==> src/rtl/aes_out_block_fifo.sv <==
// Output stage for the AES core: buffers up to DEPTH cipher blocks and streams
// the head block out byte 0 first, with a random-access peek into the head block.
module aes_out_block_fifo #(
    parameter  int BLOCK_W = 128,
    parameter  int BYTE_W  = 8,
    parameter  int DEPTH   = 4,
    localparam int NB      = BLOCK_W / BYTE_W,
    localparam int AW      = $clog2(NB),
    localparam int CW      = $clog2(DEPTH + 1),
    localparam int PW      = $clog2(DEPTH)
) (
    input  logic               clk,
    input  logic               rst,
    input  logic               flush,
    input  logic [BLOCK_W-1:0] in_data,
    input  logic               in_valid,
    output logic               in_ready,
    output logic [BYTE_W-1:0]  out_byte,
    output logic               out_valid,
    input  logic               out_ready,
    output logic               out_last,
    input  logic [AW-1:0]      peek_addr,
    output logic [BYTE_W-1:0]  peek_data,
    output logic [CW-1:0]      count,
    output logic               full,
    output logic               empty
);

    logic [NB-1:0][BYTE_W-1:0] mem [DEPTH];
    logic [NB-1:0][BYTE_W-1:0] head;
    logic [PW-1:0]             wr_ptr;
    logic [PW-1:0]             rd_ptr;
    logic [AW-1:0]             byte_idx;
    logic                      push;
    logic                      beat;
    logic                      last_byte;
    logic                      pop;

    assign full      = (count == CW'(DEPTH));
    assign empty     = (count == '0);
    assign in_ready  = ~full;
    assign out_valid = ~empty;

    // flush wins over a same-cycle push or beat, so both are masked here
    assign push      = in_valid & in_ready & ~flush;
    assign beat      = out_valid & out_ready & ~flush;
    assign last_byte = (byte_idx == AW'(NB - 1));
    assign pop       = beat & last_byte;

    assign head      = mem[rd_ptr];
    assign out_byte  = empty ? '0 : head[byte_idx];
    assign out_last  = ~empty & last_byte;
    assign peek_data = empty ? '0 : head[peek_addr];

    always_ff @(posedge clk) begin
        if (rst) begin
            for (int i = 0; i < DEPTH; i++) begin
                mem[i] <= '0;
            end
        end else if (push) begin
            mem[wr_ptr] <= in_data;
        end
    end

    always_ff @(posedge clk) begin
        if (rst || flush) begin
            wr_ptr   <= '0;
            rd_ptr   <= '0;
            byte_idx <= '0;
            count    <= '0;
        end else begin
            if (push) begin
                wr_ptr <= wr_ptr + PW'(1);
            end
            if (beat) begin
                byte_idx <= last_byte ? '0 : byte_idx + AW'(1);
            end
            if (pop) begin
                rd_ptr <= rd_ptr + PW'(1);
            end
            count <= count + CW'(push) - CW'(pop);
        end
    end

endmodule

==> config.mk <==
export PLATFORM = ihp-sg13g2
export DESIGN_NAME = aes_out_block_fifo
export DESIGN_NICKNAME = d
export VERILOG_FILES = /design/src/rtl/aes_out_block_fifo.sv
export SDC_FILE = /design/constraint.sdc
export NUM_CORES = 1
export LEC_CHECK = 0
export ABC_AREA = 1
export BUFFER_PORTS_ARGS = -buffer_cell sg13g2_buf_2
export CORE_ASPECT_RATIO = 2
export CORE_MARGIN = 20
export CORE_UTILIZATION = 44
export DETAILED_ROUTE_END_ITERATION = 12
export PLACE_DENSITY_LB_ADDON = 0.3
export SYNTH_ARGS = -nofsm -noshare
export SYNTH_HDL_FRONTEND = slang
export SYNTH_SLANG_ARGS = --single-unit
export TNS_END_PERCENT = 100
==> constraint.sdc <==
create_clock -name clk -period 2.18 [get_ports clk]
set_clock_uncertainty 0.15 [all_clocks]
set_input_delay 0.109 -clock clk [delete_from_list [all_inputs] [get_ports clk]]
set_output_delay 0.109 -clock clk [all_outputs]
set_load 0.02 [all_outputs]
# Word level (Yosys, flattened, before mapping)
# Memory sizes are Yosys's and may differ from the RTL's. A register that Yosys moved wholly into a read port is not among the register bits.
# Index checks and enable logic that the tools add are counted.
[word_totals]
elab_cells = 43
mem_count = 1
ram_bits = 512
inputBits = 137
out_inout_bits = 24
regBits = 11
[mem_list]
columns = ["name", "words", "word_bits", "rd", "rd_ports_with_merged_regs", "write_ports", "line", "text"]
rows = [
  ["mem", 4, 128, 1, 1, 4, "29", "logic [NB-1:0][BYTE_W-1:0] mem [DEPTH];"],
]
[classes]
n_addsub = 5
bitwise = 9
reduce_logical = 3
magnitude_cmp = 2
n_mux = 17
eq_ne = 2
[ops]
columns = ["op", "n"]
rows = [
  ["$mux 128", 1],
  ["$reduce_or 128->1", 1],
  ["$bmux 8 s4", 2],
  ["$mux 8", 4],
  ["$lt 4x5->1 const B", 2],
  ["$and 1x1->1", 6],
  ["$mux 1", 6],
  ["$mux 2", 3],
  ["$add 2x1->2 const B", 2],
  ["$add 4x1->4 const B", 1],
  ["$eq 4x4->1 const B", 1],
  ["$mux 4", 1],
  ["$add 3x1->3", 1],
  ["$eq 3x3->1 const B", 1],
  ["$logic_not 3->1", 1],
  ["$not 1->1", 3],
  ["$sub 3x1->3", 1],
  ["$logic_or 1x1->1", 1],
]

# Longest topological paths before layout
# Gate-level depths: netlist of the first run.
[depth]
depth_word = 9
ltp_mapped = 15
mapped_depth_nobuf = 11

# Least setup slack after synthesis of the first run
# OpenSTA, ideal clock, no wires.
[synth_timing]
kind = "reg2reg"
from = "reg count[1]"
to = "mem mem[3][89] in the netlist's numbering"
setup_time_ns = 0.119
path_buffers = 6
required_time_ns = 1.911
t_arrival_ns = 1.353
path_stages_with_launch = 16
synth_period_minus_slack_ns = 1.622
slack_ns = 0.558
path_cell_list = "dfrbpq_1 buf_16 inv_8 nand3_1 nand3_1 buf_8 inv_16 nand3_1 nand2_2 buf_8 inv_4 buf_16 buf_16 buf_16 nor3_2 a21o_1"
[synth_lines]
columns = ["item", "line", "text"]
rows = [
  ["start, declared", "24", "output logic [CW-1:0] count,"],
  ["start signal, assigned", "81", "count <= count + CW'(push) - CW'(pop);"],
  ["end, declared", "29", ""],
]

==> results.sh, run 1 <==
export IMPL_arrival_ns=1.90
export IMPL_fin_nets=4907
export IMPL_crit_fanout=8
export IMPL_ys_ff_latch=525
export IMPL_drive_above_1_share_pct=13.05
export IMPL_coreArea_mm2=0.1196
export IMPL_drtIter0Drc=2289
export IMPL_syn_instance_count=3624
export IMPL_r2r_cells=10
export IMPL_power_density_mw_per_mm2=360.3
export IMPL_yosys_warnings=1
export IMPL_wl_mm=145.0
export IMPL_die_area_mm2=0.1520
export IMPL_synth_cell_types=33
export IMPL_ff2ff_setup_slack_ns=0.12
export IMPL_final_util_pct=55.94
export IMPL_endpoint_kind="output port"
export IMPL_rows=129
export IMPL_synth_area_top_cells="dfrbpq_1 (48%), nand2_1 (13%), nand3_1 (8.8%)"
export IMPL_grt_antenna_before_repair=0
export IMPL_numCtsBuffers=83
export IMPL_p_leak_nw=3673
export IMPL_min_path_type="reg2reg"
export IMPL_required_ns=1.92
export IMPL_period_share_pct=99.14
export IMPL_slew_headroom_pct=84.33
export IMPL_cts_sinks=525
export IMPL_yosys_area_top_type="dfrbpq_1"
export IMPL_holdPathEnd="mem[1][53]$_SDFFCE_PN0P_"
export IMPL_dp_cells=4512
export IMPL_drc=0
export IMPL_place_hpwl_mm=117.2
export IMPL_gp_congestion=0.6098
export IMPL_finalSetupViolations=0
export IMPL_wire_per_inst_um=30.31
export IMPL_max_freq_mhz=462.7
export IMPL_tapcell_inserted=0
export IMPL_ys_seq_area_share_pct=48.36
export IMPL_fin_tns_setup_ns=0
export IMPL_min_period_ns=2.161
export IMPL_grt_max_degree=17
export IMPL_reg2reg_to="mem[0][48]$_SDFFCE_PN0P_"
export IMPL_ir_drop_v=0.04304
export IMPL_syn_to_final_growth_pct=25.82
export IMPL_yosysTopAreaCellShare_pct=48.36
export IMPL_reg2reg_from="count[1]$_SDFF_PP0_"
export IMPL_antenna_cells=0
export IMPL_violations="fanout limit"
export IMPL_ios=161
export IMPL_clk_root_buffer_cell="buf_16"
export IMPL_drv_fanout=1
export IMPL_grt_pass1_wl_mm=209.6
export IMPL_power_total_w=0.02410
export IMPL_overflow=0
export IMPL_path_class="reg2out"
export IMPL_dpl_cell_area_mm2=0.05811
export IMPL_die_h_um=531.7
export IMPL_synth_flop_cell="dfrbpq_1"
export IMPL_ant_nets=0
export IMPL_yosysMostFrequentCell="nand2_1"
export IMPL_min_path_cells=2
export IMPL_fin_cells=4783
export IMPL_status="finished, violations left"
export IMPL_grt_pass1_vias=27440
export IMPL_worst_pin_slew_ns=0.3930
export IMPL_vias=28830
export IMPL_dr_pass1_iters=8
export IMPL_path_clk_slew_ns=0.03
export IMPL_post_route_cell_area_mm2=0.06691
export IMPL_synth_common_cells="nand2_1 (917), dfrbpq_1 (525), nand3_1 (515), o21ai_1 (504), inv_1 (377)"
export IMPL_rsz0062_at_grt="true"
export IMPL_min_from="mem[1][53]$_SDFFCE_PN0P_"
export IMPL_slew_violations=0
export IMPL_track_usage_pct=12.31
export IMPL_hold_violations=0
export IMPL_startpoint_type="register"
export IMPL_tritoncts="done"
export IMPL_netlist_area_mm2=0.05318
export IMPL_avgSynthCellArea_um2=14.67
export IMPL_clk_latency_ns=0.35
export IMPL_clockBufferDepth=3
export IMPL_portBuffers=160
export IMPL_die_x_um=285.8
export IMPL_start_util_pct=44.46
export IMPL_drv_cap=0
export IMPL_vias_per_cell=6.027
export IMPL_htreeDepth=4
registers in the layout (all words and copies together), names as in the netlist, named ones only:
signal    flops
mem         512
count         3
byte_idx      4
wr_ptr        2
rd_ptr        2
metal layers:
metal | wire [um] | GRT usage [%]
Metal2 | 74800 | 33.16
Metal3 | 55640 | 16.61
Metal4 | 14460 | 1.303
Metal5 | 95 | 0
worst max-delay path, stage by stage (launching register included):
cell	delay [ns]
dfrbpq_2	0.21
buf_8	0.11
buf_8	0.09
o21ai_1	0.30
nand2_2	0.13
a21oi_2	0.10
nor3_2	0.05
nand2_1	0.05
nand3_1	0.21
a21oi_2	0.20
buf_8	0.12
cell type report:
| type | instances | area, um2 |
|---|---|---|
| Clock buffer | 98 | 4424 |
| Fill cell | 6749 | 52690 |
| Inverter | 386 | 2190 |
| Multi-Input combinational cell | 2430 | 21260 |
| Sequential cell | 525 | 25730 |
| Tie cell | 525 | 3810 |
| Timing Repair Buffer | 819 | 9497 |
power by group:
| part | internal (W) | total (W) | switching (W) |
|---|---|---|---|
| sequential | 0.0132 | 0.0133 | 0.0000470 |
| combinational | 0.000429 | 0.00117 | 0.000738 |
| clock | 0.00649 | 0.00965 | 0.00316 |
worst max path at each step:
| stage | depth (start not counted) | end | startpoint | slack (ns) |
|---|---|---|---|---|
| detailed placement | 12 | out_byte[4] | register | 0.04 |
| floorplan | 15 | mem[3][89]$_DFFE_PP_ | count[1]$_SDFF_PP0_ | 0.56 |
| finish | 10 | out_byte[7] | register | 0.02 |
| CTS | 10 | out_byte[7] | register | -0.04 |
| global route | 12 | peek_data[0] | register | -0.13 |
| global placement | 12 | out_byte[4] | register | 0.02 |
per-stage QoR:
| stage | hold WS [ns] | worst slack, ns |
|---|---|---|
| finish | 0.1339 | 0.01872 |
| global route | 0.03436 | -0.1276 |
| CTS | 0.02384 | -0.03561 |
| detailed placement | 0.1299 | 0.04388 |
| global placement | 0.1266 | 0.01632 |
| floorplan | 0.06163 | 0.5581 |
cell usage in the layout (no fill, tap or decap), drive strengths merged, types with 7 or more instances in the layout:
cell	n
nand2	925
buf	779
tiehi	525
dfrbpq	525
nand3	515
o21ai	504
inv	386
dlygate4sd3	138
a21oi	131
nor3	118
a21o	98
nor2	50
nand2b	47
nor2b	21
and2	7
cells by family after synthesis:
| kind of cell | after synthesis | share of synthesized area (%) |
|---|---|---|
| AND/OR/NAND/NOR | 1692 | 25.75 |
| AO/OA/AOI/OAI | 735 | 13.24 |
| buffers and inverters | 668 | 12.55 |
| flip-flops | 525 | 48.36 |
| XOR/XNOR | 3 | 0.08188 |
| other | 1 | 0.01365 |
repair_timing:
| item | 4_1_cts | 5_1_grt |
|---|---|---|
| hold buffers | 138 | 0 |
| setup endpoints to repair | 16 | 23 |
| hold endpoints to repair | 520 | 0 |
| setup buffers | 24 | 16 |
| gates resized for setup | 159 | 146 |
| pin swaps | 86 | 92 |
Power figures use the tool's default switching activity.
==> run 2, diff against run 1 <==
--- a/config.mk
+++ b/config.mk
@@ -13,3 +13,3 @@
 export DETAILED_ROUTE_END_ITERATION = 12
-export PLACE_DENSITY_LB_ADDON = 0.3
+export PLACE_DENSITY = 0.7
 export SYNTH_ARGS = -nofsm -noshare
==> constraint.sdc (replaced) <==
create_clock -name clk -period 2.18 [get_ports clk]
set_clock_uncertainty 0.15 [all_clocks]
set_input_delay 0.327 -clock clk [delete_from_list [all_inputs] [get_ports clk]]
set_output_delay 0.327 -clock clk [all_outputs]
set_load 0.02 [all_outputs]
==> run 2 against run 1 <==
The run ends with fanout limit, setup timing unresolved. Highest routed layer unchanged. Combinational power is essentially flat. Via count rose by 1.2%. Maximum frequency shrank 11%. Sequential power is essentially flat. Critical path depth rose by 2. Final cell count is 0.98% higher. Critical path type unchanged. Total power hardly changed. First-iteration DRC count increased by 11%. Clock power is essentially flat.
==> results.sh, run 2 (same netlist as run 1, synthesis figures left out) <==
export IMPL_status="finished, violations left"
export IMPL_violations="fanout limit, setup timing"
export IMPL_drv_fanout=1
export IMPL_die_x_um=285.8
export IMPL_gp_congestion=0.6021
export IMPL_final_cell_mix="nand2_1 (833), tiehi (525), dfrbpq_1 (524), nand3_1 (515), o21ai_1 (504)"
export IMPL_r2r_cells=13
export IMPL_ir_drop_v=0.01638
export IMPL_fin_ws_ns=-0.2560
export IMPL_start_util_pct=44.46
export IMPL_regArea_mm2=0.02572
export IMPL_die_h_um=531.7
export IMPL_clk_root_buffer_cell="buf_16"
export IMPL_grt_pass1_wl_mm=210.4
export IMPL_path_clk_slew_ns=0.03
export IMPL_period_share_pct=111.7
export IMPL_crit_chain="buf_8 -> buf_16 -> buf_16 -> buf_2 -> a21oi_1 -> o21ai_1 -> nand3_1 -> nand3_1 -> nand3_1 -> nand3_1 -> a21oi_2 -> buf_8"
export IMPL_top_regs="mem x512, byte_idx x4, count x3"
export IMPL_syn_to_final_growth_pct=27.41
export IMPL_crit_fanout=8
export IMPL_worst_pin_slew_ns=0.3967
export IMPL_startpoint_type="register"
export IMPL_cts_sinks=525
export IMPL_drc=0
export IMPL_grt_antenna_before_repair=0
export IMPL_portBuffers=160
export IMPL_fin_nets=4954
export IMPL_htreeDepth=4
export IMPL_crit_buf_inv=5
export IMPL_multiInputGateArea_mm2=0.02137
export IMPL_rows=129
export IMPL_clockBufferDepth=3
export IMPL_ios=161
export IMPL_arrival_ns=1.96
export IMPL_drv_cap=0
export IMPL_tritoncts="done"
export IMPL_wl_mm=147.0
export IMPL_vias_per_cell=6.037
export IMPL_tapcell_inserted=0
export IMPL_max_stage_delay_ns=0.24
export IMPL_wire_per_inst_um=30.43
export IMPL_numCtsBuffers=83
export IMPL_crit_top_cell="nand3_1"
export IMPL_min_path_type="reg2reg"
export IMPL_n_fill_cell=6645
export IMPL_coreArea_mm2=0.1196
export IMPL_required_ns=1.70
export IMPL_path_class="reg2out"
export IMPL_slew_violations=0
export IMPL_finalSetupViolations=16
export IMPL_crit_cells=12
export IMPL_hold_worst_slack_ns=0.1342
export IMPL_ant_nets=0
export IMPL_overflow=0
export IMPL_track_usage_pct=12.41
export IMPL_power_total_w=0.02412
export IMPL_final_common_cell="nand2_1"
export IMPL_p_leak_nw=3658
export IMPL_clk_latency_ns=0.34
export IMPL_place_ws_ns=-0.1449
export IMPL_cp_top_family="buffers and inverters"
export IMPL_max_freq_mhz=410.5
export IMPL_drive_above_1_share_pct=13.69
export IMPL_grt_pass1_vias=27080
export IMPL_rsz0062_at_grt="true"
export IMPL_ff2ff_setup_slack_ns=0.15
export IMPL_dr_pass1_iters=5
export IMPL_min_period_ns=2.436
export IMPL_largest_register_ffs=512
export IMPL_grt_max_degree=17
export IMPL_antenna_cells=0
export IMPL_place_hpwl_mm=118.9
export IMPL_min_path_cells=2
export IMPL_slew_headroom_pct=84.18
export IMPL_die_area_mm2=0.1520
export IMPL_vias=29160
export IMPL_drtIter0Drc=2540
export IMPL_power_density_mw_per_mm2=356.0
export IMPL_endpoint_kind="output port"
export IMPL_hold_violations=0
export IMPL_slowest_stage="dfrbpq_2"
export IMPL_regMostFlops="mem"
-- run 2: cell count changes in the layout (fill, tap and decap cells not counted), sizes merged --
cell         change
buf             +57
dlygate4sd3     -10
-- run 2: repair_timing --
action | in CTS | in global routing
resized for setup | 119 | 156
setup buffers | 18 | 21
hold buffers | 127 | 1
endpoints found under the hold margin | 186 | 1
setup endpoints to repair | 16 | 28
pin swaps | 77 | 98
-- run 2: final timing paths --
kind	from	to
worst max-delay path	register	peek_data[6]
worst min-delay path	mem[2][67]$_SDFFCE_PN0P_	mem[2][67]$_SDFFCE_PN0P_
worst max register to register	count[1]$_SDFF_PP0_	mem[3][119]$_DFFE_PP_
worst min register to register	mem[2][67]$_SDFFCE_PN0P_	mem[2][67]$_SDFFCE_PN0P_
-- run 2: area by class of cell --
class                           count  share of cell area, %
Timing Repair Buffer              866                  15.14
Sequential cell                   525                  37.96
Inverter                          386                  3.211
Tie cell                          525                  5.623
Multi-Input combinational cell   2430                  31.54
Clock buffer                       98                  6.528
-- run 2: tightest hold or removal path, cell delays in order (launching register included) --
cell,delay (ns)
dfrbpq_1,0.17
nand2_1,0.04
o21ai_1,0.04
-- run 2: per-layer routing --
metal	share of wire, %	global-route usage, %	wire, um
Metal5	0.097	0	142
Metal3	37	16.11	54340
Metal2	51	33.86	75460
Metal4	12	1.688	17020
-- run 2: report_power, final --
| part | internal, W | switching, W | total [W] |
|---|---|---|---|
| logic | 0.000435 | 0.000746 | 0.00118 |
| registers | 0.0132 | 0.0000485 | 0.0133 |
| clock network | 0.00649 | 0.00316 | 0.00965 |
| total | 0.0202 | 0.00395 | 0.0241 |
-- run 2: metrics by stage --
step	instance area [um2]	utilization, %	cells	TNS, ns
floorplan	56980	-	4148	0
global placement	59120	49.43	4566	-0.2578
detailed placement	59150	49.46	4570	-0.4269
CTS	66640	55.72	4809	-3.715
global route	67760	56.65	4830	-5.672
finish	67760	56.65	4830	-3.043
